## src/rtl/apu_stereo_mixer.sv

```systemverilog
// Stereo mixer for the APU output stage: sums the four channel DAC codes (plus
// optional VIN) one slot per clock, then applies the NR50 master volume per side.
module apu_stereo_mixer #(
  parameter int CODE_W = 4,
  parameter int VIN_EN = 1,
  localparam int OUT_W = CODE_W + 6
) (
  input  logic              apuv_4mhz,
  input  logic              apu_reset,
  input  logic              apu_on,
  input  logic              mix_start,
  input  logic [CODE_W-1:0] ch1_code,
  input  logic [CODE_W-1:0] ch2_code,
  input  logic [CODE_W-1:0] ch3_code,
  input  logic [CODE_W-1:0] ch4_code,
  input  logic              nch1_active,
  input  logic              nch2_active,
  input  logic              nch3_active,
  input  logic              nch4_active,
  input  logic [CODE_W-1:0] vin_code,
  input  logic [3:0]        lmixer,
  input  logic [3:0]        rmixer,
  input  logic [2:0]        nlvolume,
  input  logic [2:0]        nrvolume,
  input  logic              vin_l_ena,
  input  logic              vin_r_ena,
  output logic [OUT_W-1:0]  left_out,
  output logic [OUT_W-1:0]  right_out,
  output logic              sample_valid,
  output logic              busy
);

  localparam int N     = (VIN_EN != 0) ? 5 : 4;
  localparam int ACC_W = CODE_W + 3;

  typedef enum logic [1:0] {
    IDLE,
    ACC,
    SCALE
  } state_t;

  state_t            state;
  logic [2:0]        slot;
  logic [ACC_W-1:0]  acc_l;
  logic [ACC_W-1:0]  acc_r;

  // Snapshot taken at the start edge; the sample in flight only ever sees these.
  logic [CODE_W-1:0] code_snap [5];
  logic [4:0]        l_en;
  logic [4:0]        r_en;
  logic [2:0]        lvol;
  logic [2:0]        rvol;

  logic [CODE_W-1:0] code_in [5];
  logic [3:0]        nact_in;
  logic [4:0]        l_en_in;
  logic [4:0]        r_en_in;

  assign code_in[0] = ch1_code;
  assign code_in[1] = ch2_code;
  assign code_in[2] = ch3_code;
  assign code_in[3] = ch4_code;
  assign code_in[4] = vin_code;
  assign nact_in    = {nch4_active, nch3_active, nch2_active, nch1_active};

  // A channel slot contributes only if routed to that side and its channel is running.
  logic [CODE_W-1:0] l_term [5];
  logic [CODE_W-1:0] r_term [5];

  for (genvar gi = 0; gi < 4; gi++) begin : g_chan
    assign l_en_in[gi] = lmixer[gi] & ~nact_in[gi];
    assign r_en_in[gi] = rmixer[gi] & ~nact_in[gi];
  end
  assign l_en_in[4] = (VIN_EN != 0) && vin_l_ena;
  assign r_en_in[4] = (VIN_EN != 0) && vin_r_ena;

  for (genvar gi = 0; gi < 5; gi++) begin : g_term
    assign l_term[gi] = l_en[gi] ? code_snap[gi] : '0;
    assign r_term[gi] = r_en[gi] ? code_snap[gi] : '0;
  end

  logic [CODE_W-1:0] l_add;
  logic [CODE_W-1:0] r_add;

  always_comb begin
    l_add = '0;
    r_add = '0;
    for (int k = 0; k < 5; k++) begin
      if (slot == 3'(k)) begin
        l_add = l_term[k];
        r_add = r_term[k];
      end
    end
  end

  // Multiply at full output width: the 4-bit (vol+1) factor times the
  // accumulator overflows the accumulator's own width.
  logic [3:0]       lfac;
  logic [3:0]       rfac;
  logic [OUT_W-1:0] l_scaled;
  logic [OUT_W-1:0] r_scaled;

  assign lfac     = {1'b0, lvol} + 4'd1;
  assign rfac     = {1'b0, rvol} + 4'd1;
  assign l_scaled = OUT_W'(acc_l) * OUT_W'(lfac);
  assign r_scaled = OUT_W'(acc_r) * OUT_W'(rfac);

  always_ff @(posedge apuv_4mhz or posedge apu_reset) begin
    if (apu_reset) begin
      state        <= IDLE;
      slot         <= '0;
      acc_l        <= '0;
      acc_r        <= '0;
      left_out     <= '0;
      right_out    <= '0;
      sample_valid <= 1'b0;
      busy         <= 1'b0;
      l_en         <= '0;
      r_en         <= '0;
      lvol         <= '0;
      rvol         <= '0;
      for (int k = 0; k < 5; k++) code_snap[k] <= '0;
    end else if (!apu_on) begin
      // Master off aborts any sample in flight without a valid pulse.
      state        <= IDLE;
      slot         <= '0;
      acc_l        <= '0;
      acc_r        <= '0;
      left_out     <= '0;
      right_out    <= '0;
      sample_valid <= 1'b0;
      busy         <= 1'b0;
    end else begin
      sample_valid <= 1'b0;
      case (state)
        IDLE: begin
          if (mix_start) begin
            for (int k = 0; k < 5; k++) code_snap[k] <= code_in[k];
            l_en  <= l_en_in;
            r_en  <= r_en_in;
            lvol  <= ~nlvolume;
            rvol  <= ~nrvolume;
            acc_l <= '0;
            acc_r <= '0;
            slot  <= '0;
            busy  <= 1'b1;
            state <= ACC;
          end
        end
        ACC: begin
          acc_l <= acc_l + ACC_W'(l_add);
          acc_r <= acc_r + ACC_W'(r_add);
          slot  <= slot + 3'd1;
          if (slot == 3'(N - 1)) begin
            state <= SCALE;
          end
        end
        SCALE: begin
          left_out     <= l_scaled;
          right_out    <= r_scaled;
          sample_valid <= 1'b1;
          busy         <= 1'b0;
          state        <= IDLE;
        end
        default: begin
          state <= IDLE;
          busy  <= 1'b0;
        end
      endcase
    end
  end

endmodule

```

## config.mk

```make
export PLATFORM = asap7
export DESIGN_NAME = apu_stereo_mixer
export DESIGN_NICKNAME = d
export VERILOG_FILES = /design/src/rtl/apu_stereo_mixer.sv
export SDC_FILE = /design/constraint.sdc
export NUM_CORES = 1
export LEC_CHECK = 0
export ABC_AREA = 1
export BUFFER_PORTS_ARGS = -buffer_cell BUFx2_ASAP7_75t_R
export CORE_MARGIN = 1
export CORE_UTILIZATION = 35
export CORNER = TC
export CTS_CLUSTER_SIZE = 40
export DETAILED_ROUTE_END_ITERATION = 10
export GPL_TIMING_DRIVEN = 0
export HOLD_SLACK_MARGIN = 2.0
export PLACE_DENSITY = 0.62
export SKIP_LAST_GASP = 1
export SLEW_MARGIN = 15
export SYNTH_ARGS = -nofsm -noshare
export SYNTH_HDL_FRONTEND = slang
export SYNTH_SLANG_ARGS = --single-unit
```

## constraint.sdc

```tcl
# times in ps, capacitances in fF
create_clock -name apuv_4mhz -period 509 [get_ports apuv_4mhz]
set_input_delay 76.35 -clock apuv_4mhz [delete_from_list [all_inputs] [get_ports apuv_4mhz]]
set_output_delay 76.35 -clock apuv_4mhz [all_outputs]
set_load 2 [all_outputs]
```

==> results.md, run 1 <==
- Maximum vdd drop: 1520 uV
- Pre-antenna DRT Iters: 3
- WL final: 1560 um
- Clock latency on the worst-skew pair: 64 ps
- CTS Sinks: 77
- Post-route ant nets: 0
- Core area: 232 um2
- M3 wire length: 767 um
- Synth Cell Area: 83.1 um2
- Slew margin rel.: 72.8%
- Worst Tran Pin Value: 87.2 ps
- Final hold slack: 19.1 ps
- DRC violation count after routing: 0
- Initial Util: 35.9%
- Seq/Total Area, Yosys: 35.1%
- Vias in the first global route: 5278
- Root buf cell: BUFx4
- Nets: 865
- Top cells by area, synth: DFFASRHQNx1 35%, NOR2x1 8.0%, AO21x1 5.9%, INVx1 5.2%, NAND2x1 5.2%
- Total CTS buffers: 9
- Peak Freq: 1990 MHz
- Largest net degree at the start of global routing: 32
- Clock transition at the registers of the reported paths: 25 ps
- Run status: finished clean
- DR WL/cell: 1.69 um
- Worst setup margin: 6.15 ps
- First-pass GRT wire length: 2550 um
- CP required: 557 ps
- Max-cap violations: 0
- Power Total: 0.414 mW
- DRC violation total after the first TritonRoute iteration: 103
- Final Core Density: 42.9%
- Most frequent cells after synthesis: 98 x INVx1, 77 x DFFASRHQNx1, 76 x NOR2x1, 56 x AO21x1, 49 x NAND2x1
- Via count: 5684
- # diodes: 0
- P per Cell Area: 4170 nW/um2
- Critical Path Start Type: register
- R2R Path Start: rvol[0]
- Fin crit share: 98.8%
- Syn_area_per_cell: 0.131 um2
- Die height: 17.4 um
- Post-route minimum period: 503 ps
- Post-synth top area share: 35.1%
- R2r worst-path depth: 17
- Total die area: 303 um2
- Post-DP HPWL: 1270 um
- H-Tree Depth: 3
- CP arrival: 551 ps
- Std-Cell Rows: 56
- Die width: 17.4 um
- Wire length on M2: 654 um
- Unrepaired setup endpoints after global routing: yes
- CP Class: reg2reg
- Setup WS pre-CTS: -43.0 ps
- Synth area leader: DFFASRHQNx1
- Pleak: 79.3 nW
- R2r endpoint: right_out[8]
- Worst-path fanout max: 5
- Layout cell share with drive strength beyond 1: 26.4%
- Worst Clk Skew: 4.41 ps
- Crit. Startpoint: rvol[0]
- R2R Setup Slk: 6 ps
- Synth-to-layout area growth: 19.6%
- Most common cell in the netlist: INVx1
- Number of distinct library cells after synthesis: 34
- Critical Path End: right_out[8]
- Post-CTS Hold Fix Bufs: 0
- Ys flop type: DFFASRHQNx1
- Synth Instances: 636
- M4 wire length: 109 um
- Global route total overflow: 0
- DR vias/cell: 6.14
- CP Capture Type: register
- IO Pins: 66
- YS warnings: 1
- Min-delay worst type: in2async
- FFs w/ async S/R, synth: 100%
- Port buffer count: 65
- #FFs+latches synth: 77
- GRT Total Usage: 6.47%
- Final Max Slew Viols: 0
- Final hold vios: 0
- Final setup violation count: 0
- Worst-case clock buffer depth: 2
- RePlAce Congestion: 0.577
- TritonCTS clock tree: done
-- registers in the layout, summed over array words and instances, names as in the netlist --
name	flops
l_en	5
sample_valid	1
acc_l	7
right_out	10
slot	3
code_snap	20
state	2
r_en	5
left_out	10
busy	1
lvol	3
acc_r	7
rvol	3
-- layout by cell type, fill, tap and decap left out, types with 4 or more instances in the layout --
cell | synthesis | routed
AO32x1 | 17 | 17
DFFASRHQNx1 | 77 | 77
XOR2x2 | 10 | 10
BUFx4 | 0 | 9
NAND2x2 | 8 | 10
AND3x1 | 30 | 24
OR3x1 | 11 | 11
NOR2x2 | 7 | 8
NOR2x1 | 76 | 75
AND2x2 | 23 | 23
NAND3x1 | 24 | 24
OR2x2 | 10 | 10
OAI22x1 | 4 | 4
AO22x1 | 18 | 15
AO21x1 | 56 | 56
INVx2 | 4 | 4
AOI21x1 | 17 | 17
BUFx2 | 15 | 82
OAI21x1 | 34 | 34
OA21x2 | 10 | 10
TIEHIx1 | 1 | 77
AND3x4 | 0 | 5
NOR3x1 | 8 | 8
BUFx3 | 0 | 19
FAx1 | 12 | 12
NAND2x1 | 49 | 47
INVx1 | 98 | 96
-- metrics by stage --
step / std cells / area (um2) / TNS [ps]
4_1_cts: 919 / 98.4 / -2.68
3_3_place_gp: 889 / 94.8 / -175
6_report: 926 / 99.5 / 0
2_1_floorplan: 712 / 86.8 / -3.43
3_5_place_dp: 891 / 95.4 / -182
5_1_grt: 926 / 99.5 / -31.1
-- metal layers --
metal  part of all wire (%)  global-route usage, %
M2                       42                   15.2
M7                        0                      0
M3                       49                   12.7
M4                      7.0                   2.22
M5                      1.9                   1.46
M6                        0                      0
-- worst max-delay path, cell delays in order (launching register included) --
cell and delay (ps):
DFFASRHQNx1 75, BUFx3 29, OR3x1 36, NAND2x2 20, BUFx3 22, AO22x1 29, AND3x4 31, NOR2x1 14
FAx1 55, INVx1 25, OA21x2 28, OA21x2 21, AND2x2 21, INVx2 7, OA21x2 16, AO21x1 24
AND2x2 22, OAI21x1 11
-- worst min-delay path by stage --
stage | startpoint | end | slack (ps) | depth (start not counted)
floorplan | acc_l[5] | acc_l[5] | 61 | 1
detailed placement | acc_l[5] | acc_l[5] | 64 | 1
CTS | apu_reset | left_out[9] | 18 | 2
global route | apu_reset | sample_valid | 16 | 2
finish | apu_reset | right_out[4] | 19 | 2
global placement | acc_l[5] | acc_l[5] | 64 | 1
-- repair_timing --
| item | CTS | global route |
|---|---|---|
| setup buffers | 12 | 7 |
| pin swaps | 12 | 13 |
| setup endpoints to repair | 6 | 5 |
| gates resized for setup | 2 | 8 |
-- logic make-up (layout without fill, tap and decap cells) --
family / count (synthesis) / in the layout / share of synthesized area (%)
xor+xnor: 15 / 15 / 2.93
fa+ha+maj: 12 / 12 / 2.95
compound gates: 159 / 159 / 20.6
simple gates: 250 / 250 / 30.3
flops: 77 / 77 / 35.1
other cells: 1 / 77 / 0.0526
buf+inv: 122 / 224 / 7.98
-- report_power, final --
group          internal, mW  switching [mW]
registers             0.143          0.0220
logic                0.0544          0.0726
clock network        0.0602          0.0623
-- layout make-up --
cell class                 count  area (um2)
tie                           77        3.37
timing repair buffer          86        7.04
multi-input combinational    436        48.1
clock buffer                  14        1.65
sequential                    77        29.2
clock inverter                 2       0.160
tap                          112        3.27
inverter                     103        4.67
buffer                        19        2.03
fill                        1227         132
Power figures use the tool's default switching activity.
==> inputs of run 2 (changes only) <==
--- a/config.mk
+++ b/config.mk
@@ -7,6 +7,7 @@
 export LEC_CHECK = 0
 export ABC_AREA = 1
 export BUFFER_PORTS_ARGS = -buffer_cell BUFx2_ASAP7_75t_R
+export CAP_MARGIN = 20
 export CORE_MARGIN = 1
 export CORE_UTILIZATION = 35
 export CORNER = TC
@@ -15,6 +16,7 @@
 export GPL_TIMING_DRIVEN = 0
 export HOLD_SLACK_MARGIN = 2.0
 export PLACE_DENSITY = 0.62
+export REMOVE_ABC_BUFFERS = 1
 export SKIP_LAST_GASP = 1
 export SLEW_MARGIN = 15
 export SYNTH_ARGS = -nofsm -noshare
==> run 2 against run 1 <==
Compared with the run above:
- routed wire length fell by 4.4%
- worst hold slack lost 5.2 ps
- sequential power is essentially flat
- total power is essentially flat
- largest cell class unchanged
- largest power group unchanged
- highest routed layer unchanged
==> results.md, run 2 (same netlist as run 1, synthesis figures left out) <==
- Run status: finished clean
- Via count: 5576 (-1.9%)
- Max-cap violations: 0 (unchanged)
- Vias in the first global route: 5291 (+0.25%)
- Seq pwr share: 40.0% (+0.2 points)
- Crit. Startpoint: rvol[0]
- Die height: 17.4 um (unchanged)
- CP max stage cell: DFFASRHQNx1
- Global route total overflow: 0 (unchanged)
- CP Capture Type: register
- Core area: 232 um2 (unchanged)
- CP Class: reg2reg
- Std-Cell Rows: 56 (unchanged)
- Layout cell share with drive strength beyond 1: 25.6% (-0.82 points)
- Initial Util: 35.9% (unchanged)
- Total die area: 303 um2 (unchanged)
- Nets: 852 (-1.5%)
- DRC violation count after routing: 0 (unchanged)
- Worst-case clock buffer depth: 2 (unchanged)
- Max reg flops: 20 (unchanged)
- Pre-antenna DRT Iters: 4 (+1)
- P per Cell Area: 4200 nW/um2 (+0.89%)
- Worst Tran Pin Value: 198 ps (+111 ps)
- CP Buf/Inv Count: 4 (unchanged)
- Top Family by Delay on Critical Path: simple AND/OR/NAND/NOR gates
- Clock latency on the worst-skew pair: 64 ps (about the same)
- Slew margin rel.: 38.2% (-35 points)
- DR vias/cell: 6.11 (-0.50%)
- CTS Sinks: 77 (unchanged)
- Largest net degree at the start of global routing: 35 (+9.4%)
- Synth-to-layout area growth: 18.5%
- Critical Path Start Type: register
- Combinational share of power: 29.4% (-1.3 points)
- Power Total: 0.414 mW (about the same)
- Peak Freq: 1990 MHz (+0.28%)
- Most common cell after layout, fill and taps aside: INVx1
- Pleak: 77.5 nW (-2.3%)
- Cells after DPL: 876 (-1.7%)
- TritonCTS clock tree: done
- DR WL/cell: 1.64 um (-3.0%)
- CP arrival: 548 ps (-3 ps)
- Clock power frac: 30.5% (+0.9 points)
- Post-DP HPWL: 1190 um (-6.4%)
- Cell mode on critical path: BUFx3
- Internal Dissipation: 0.257 mW (-0.11%)
- Port buffer count: 65 (unchanged)
- RePlAce Congestion: 0.560 (-3.0%)
- Root buf cell: BUFx4
- Final setup violation count: 0 (unchanged)
- Setup TNS: 0 ps (unchanged)
- WL final: 1490 um (-4.4%)
- Worst-path fanout max: 6 (+1)
- First-pass GRT wire length: 2430 um (-4.6%)
- Post-route minimum period: 501 ps (-1.40 ps)
- IO Pins: 66 (unchanged)
- Final hold vios: 0 (unchanged)
- Unrepaired setup endpoints after global routing: yes
- # fillers: 1213 (-1.1%)
- DRC violation total after the first TritonRoute iteration: 120 (+17%)
- Worst Clk Skew: 3.77 ps (-0.639 ps)
- H-Tree Depth: 3 (unchanged)
- Fin crit share: 98.5% (-0.27 points)
- Regs by FF count: code_snap: 20 flops, left_out: 10 flops, right_out: 10 flops
- Maximum vdd drop: 1370 uV (-9.7%)
- Min-delay worst type: in2async
- Total CTS buffers: 9 (unchanged)
- Final Max Slew Viols: 0 (unchanged)
- R2R Path Start: rvol[0]
- Clock transition at the registers of the reported paths: 25 ps (about the same)
- Die width: 17.4 um (unchanged)
- CP peak stage delay: 71 ps (-4 ps)
- Switching Share: 37.9% (about the same)
- Post-route ant nets: 0 (unchanged)
- Largest reg by FF count: code_snap
- CP required: 556 ps (about the same)
- Switching power: 0.157 mW (about the same)
- Non-filler cells, final: 913 (-1.4%)
- CP cell instances: BUFx3 > OR3x1 > NAND2x2 > BUFx3 > AO22x1 > AND3x4 > NOR2x1 > FAx1 > BUFx3 > NOR2x1 > AO21x1 > OA21x2 > AND2x2 > INVx2 > OA21x2 > AO21x1 > AND2x2 > OAI21x1
- # diodes: 0 (unchanged)
- GRT Total Usage: 6.14% (-0.33 points)
- Most frequent cells in the layout: 95 x INVx1, 77 x DFFASRHQNx1, 77 x TIEHIx1, 75 x NOR2x1, 66 x BUFx2
[run 2: cell types whose count changed in the layout (fill, tap and decap cells not counted)]
cell,change
BUFx8,+2
BUFx12f,-3
AND3x1,-2
BUFx6f,+3
BUFx10,-1
INVx1,-1
AND3x4,+2
INVx2,+1
BUFx2,-16
BUFx3,+2
[run 2: per-layer routing]
metal / track usage, % / wire length, um / up-vias
M1: - / - / 2298
M2: 13.7 / 611 / 3078
M3: 12.4 / 741 / 169
M4: 2.25 / 99 / 31
M5: 1.67 / 41 / 0
M6: 0 / 0 / 0
M7: 0 / 0 / -
[run 2: worst reg2reg max path: cells and delay by family, from the launching register on]
| kind | cells | stage delay, ps |
|---|---|---|
| buffers and inverters | 4 | 82 |
| flip-flops | 1 | 71 |
| adder cells (fa/ha/maj) | 1 | 52 |
| AND/OR/NAND/NOR | 7 | 155 |
| AO/OA/AOI/OAI | 6 | 123 |
[run 2: final timing paths]
| kind | cells past startpoint | slack (ps) | to |
|---|---|---|---|
| worst min-delay path | 2 | 14 | left_out[8] |
| worst max-delay path | 18 | 8 | right_out[8] |
| worst max register to register | 18 | 8 | right_out[8] |
| max in group asynchronous | 4 | 391 | code_snap[6] |
| worst min register to register | 1 | 66 | acc_l[5] |
| min in group apuv_4mhz | 2 | 29 | code_snap[15] |
[run 2: per-stage QoR]
step | setup slack [ps] | area, um2 | hold slack (ps) | util, %
3_5_place_dp | -80.6 | 93.7 | 67.4 | 40.4
6_report | 7.55 | 98.5 | 13.9 | 42.5
5_1_grt | -11.3 | 98.5 | 11.3 | 42.5
4_1_cts | -4.79 | 97.3 | 12.6 | 42.0
2_1_floorplan | -28.7 | 84.4 | 61.2 | -
3_3_place_gp | -117 | 92.4 | 64.7 | 39.9
[run 2: layout make-up]
class	instances	area, um2	share of cell area [%]
tie	77	3.37	3.42
multi-input combinational	436	48.3	49.1
tap	112	3.27	3.32
sequential	77	29.2	29.6
timing repair buffer	92	7.80	7.92
clock inverter	2	0.160	0.163
clock buffer	14	1.72	1.75
inverter	103	4.68	4.75
[run 2: power groups by stage]
| stage | sequential [mW] | clock [mW] | combinational [mW] |
|---|---|---|---|
| after detailed placement | 0.170 | 0 | 0.108 |
| after global routing | 0.167 | 0.135 | 0.128 |
| final | 0.166 | 0.126 | 0.122 |
| after CTS | 0.166 | 0.129 | 0.120 |
| after global placement | 0.171 | 0 | 0.105 |
| after floorplan | 0.167 | 0 | 0.0901 |
[run 2: repair_timing]
action / in CTS / in global routing
hold buffers: 0 / 0
cloned: 0 / 0
setup endpoints to repair: 10 / 6
setup buffers: 15 / 6
pin swaps: 15 / 17
gates resized for setup: 13 / 11
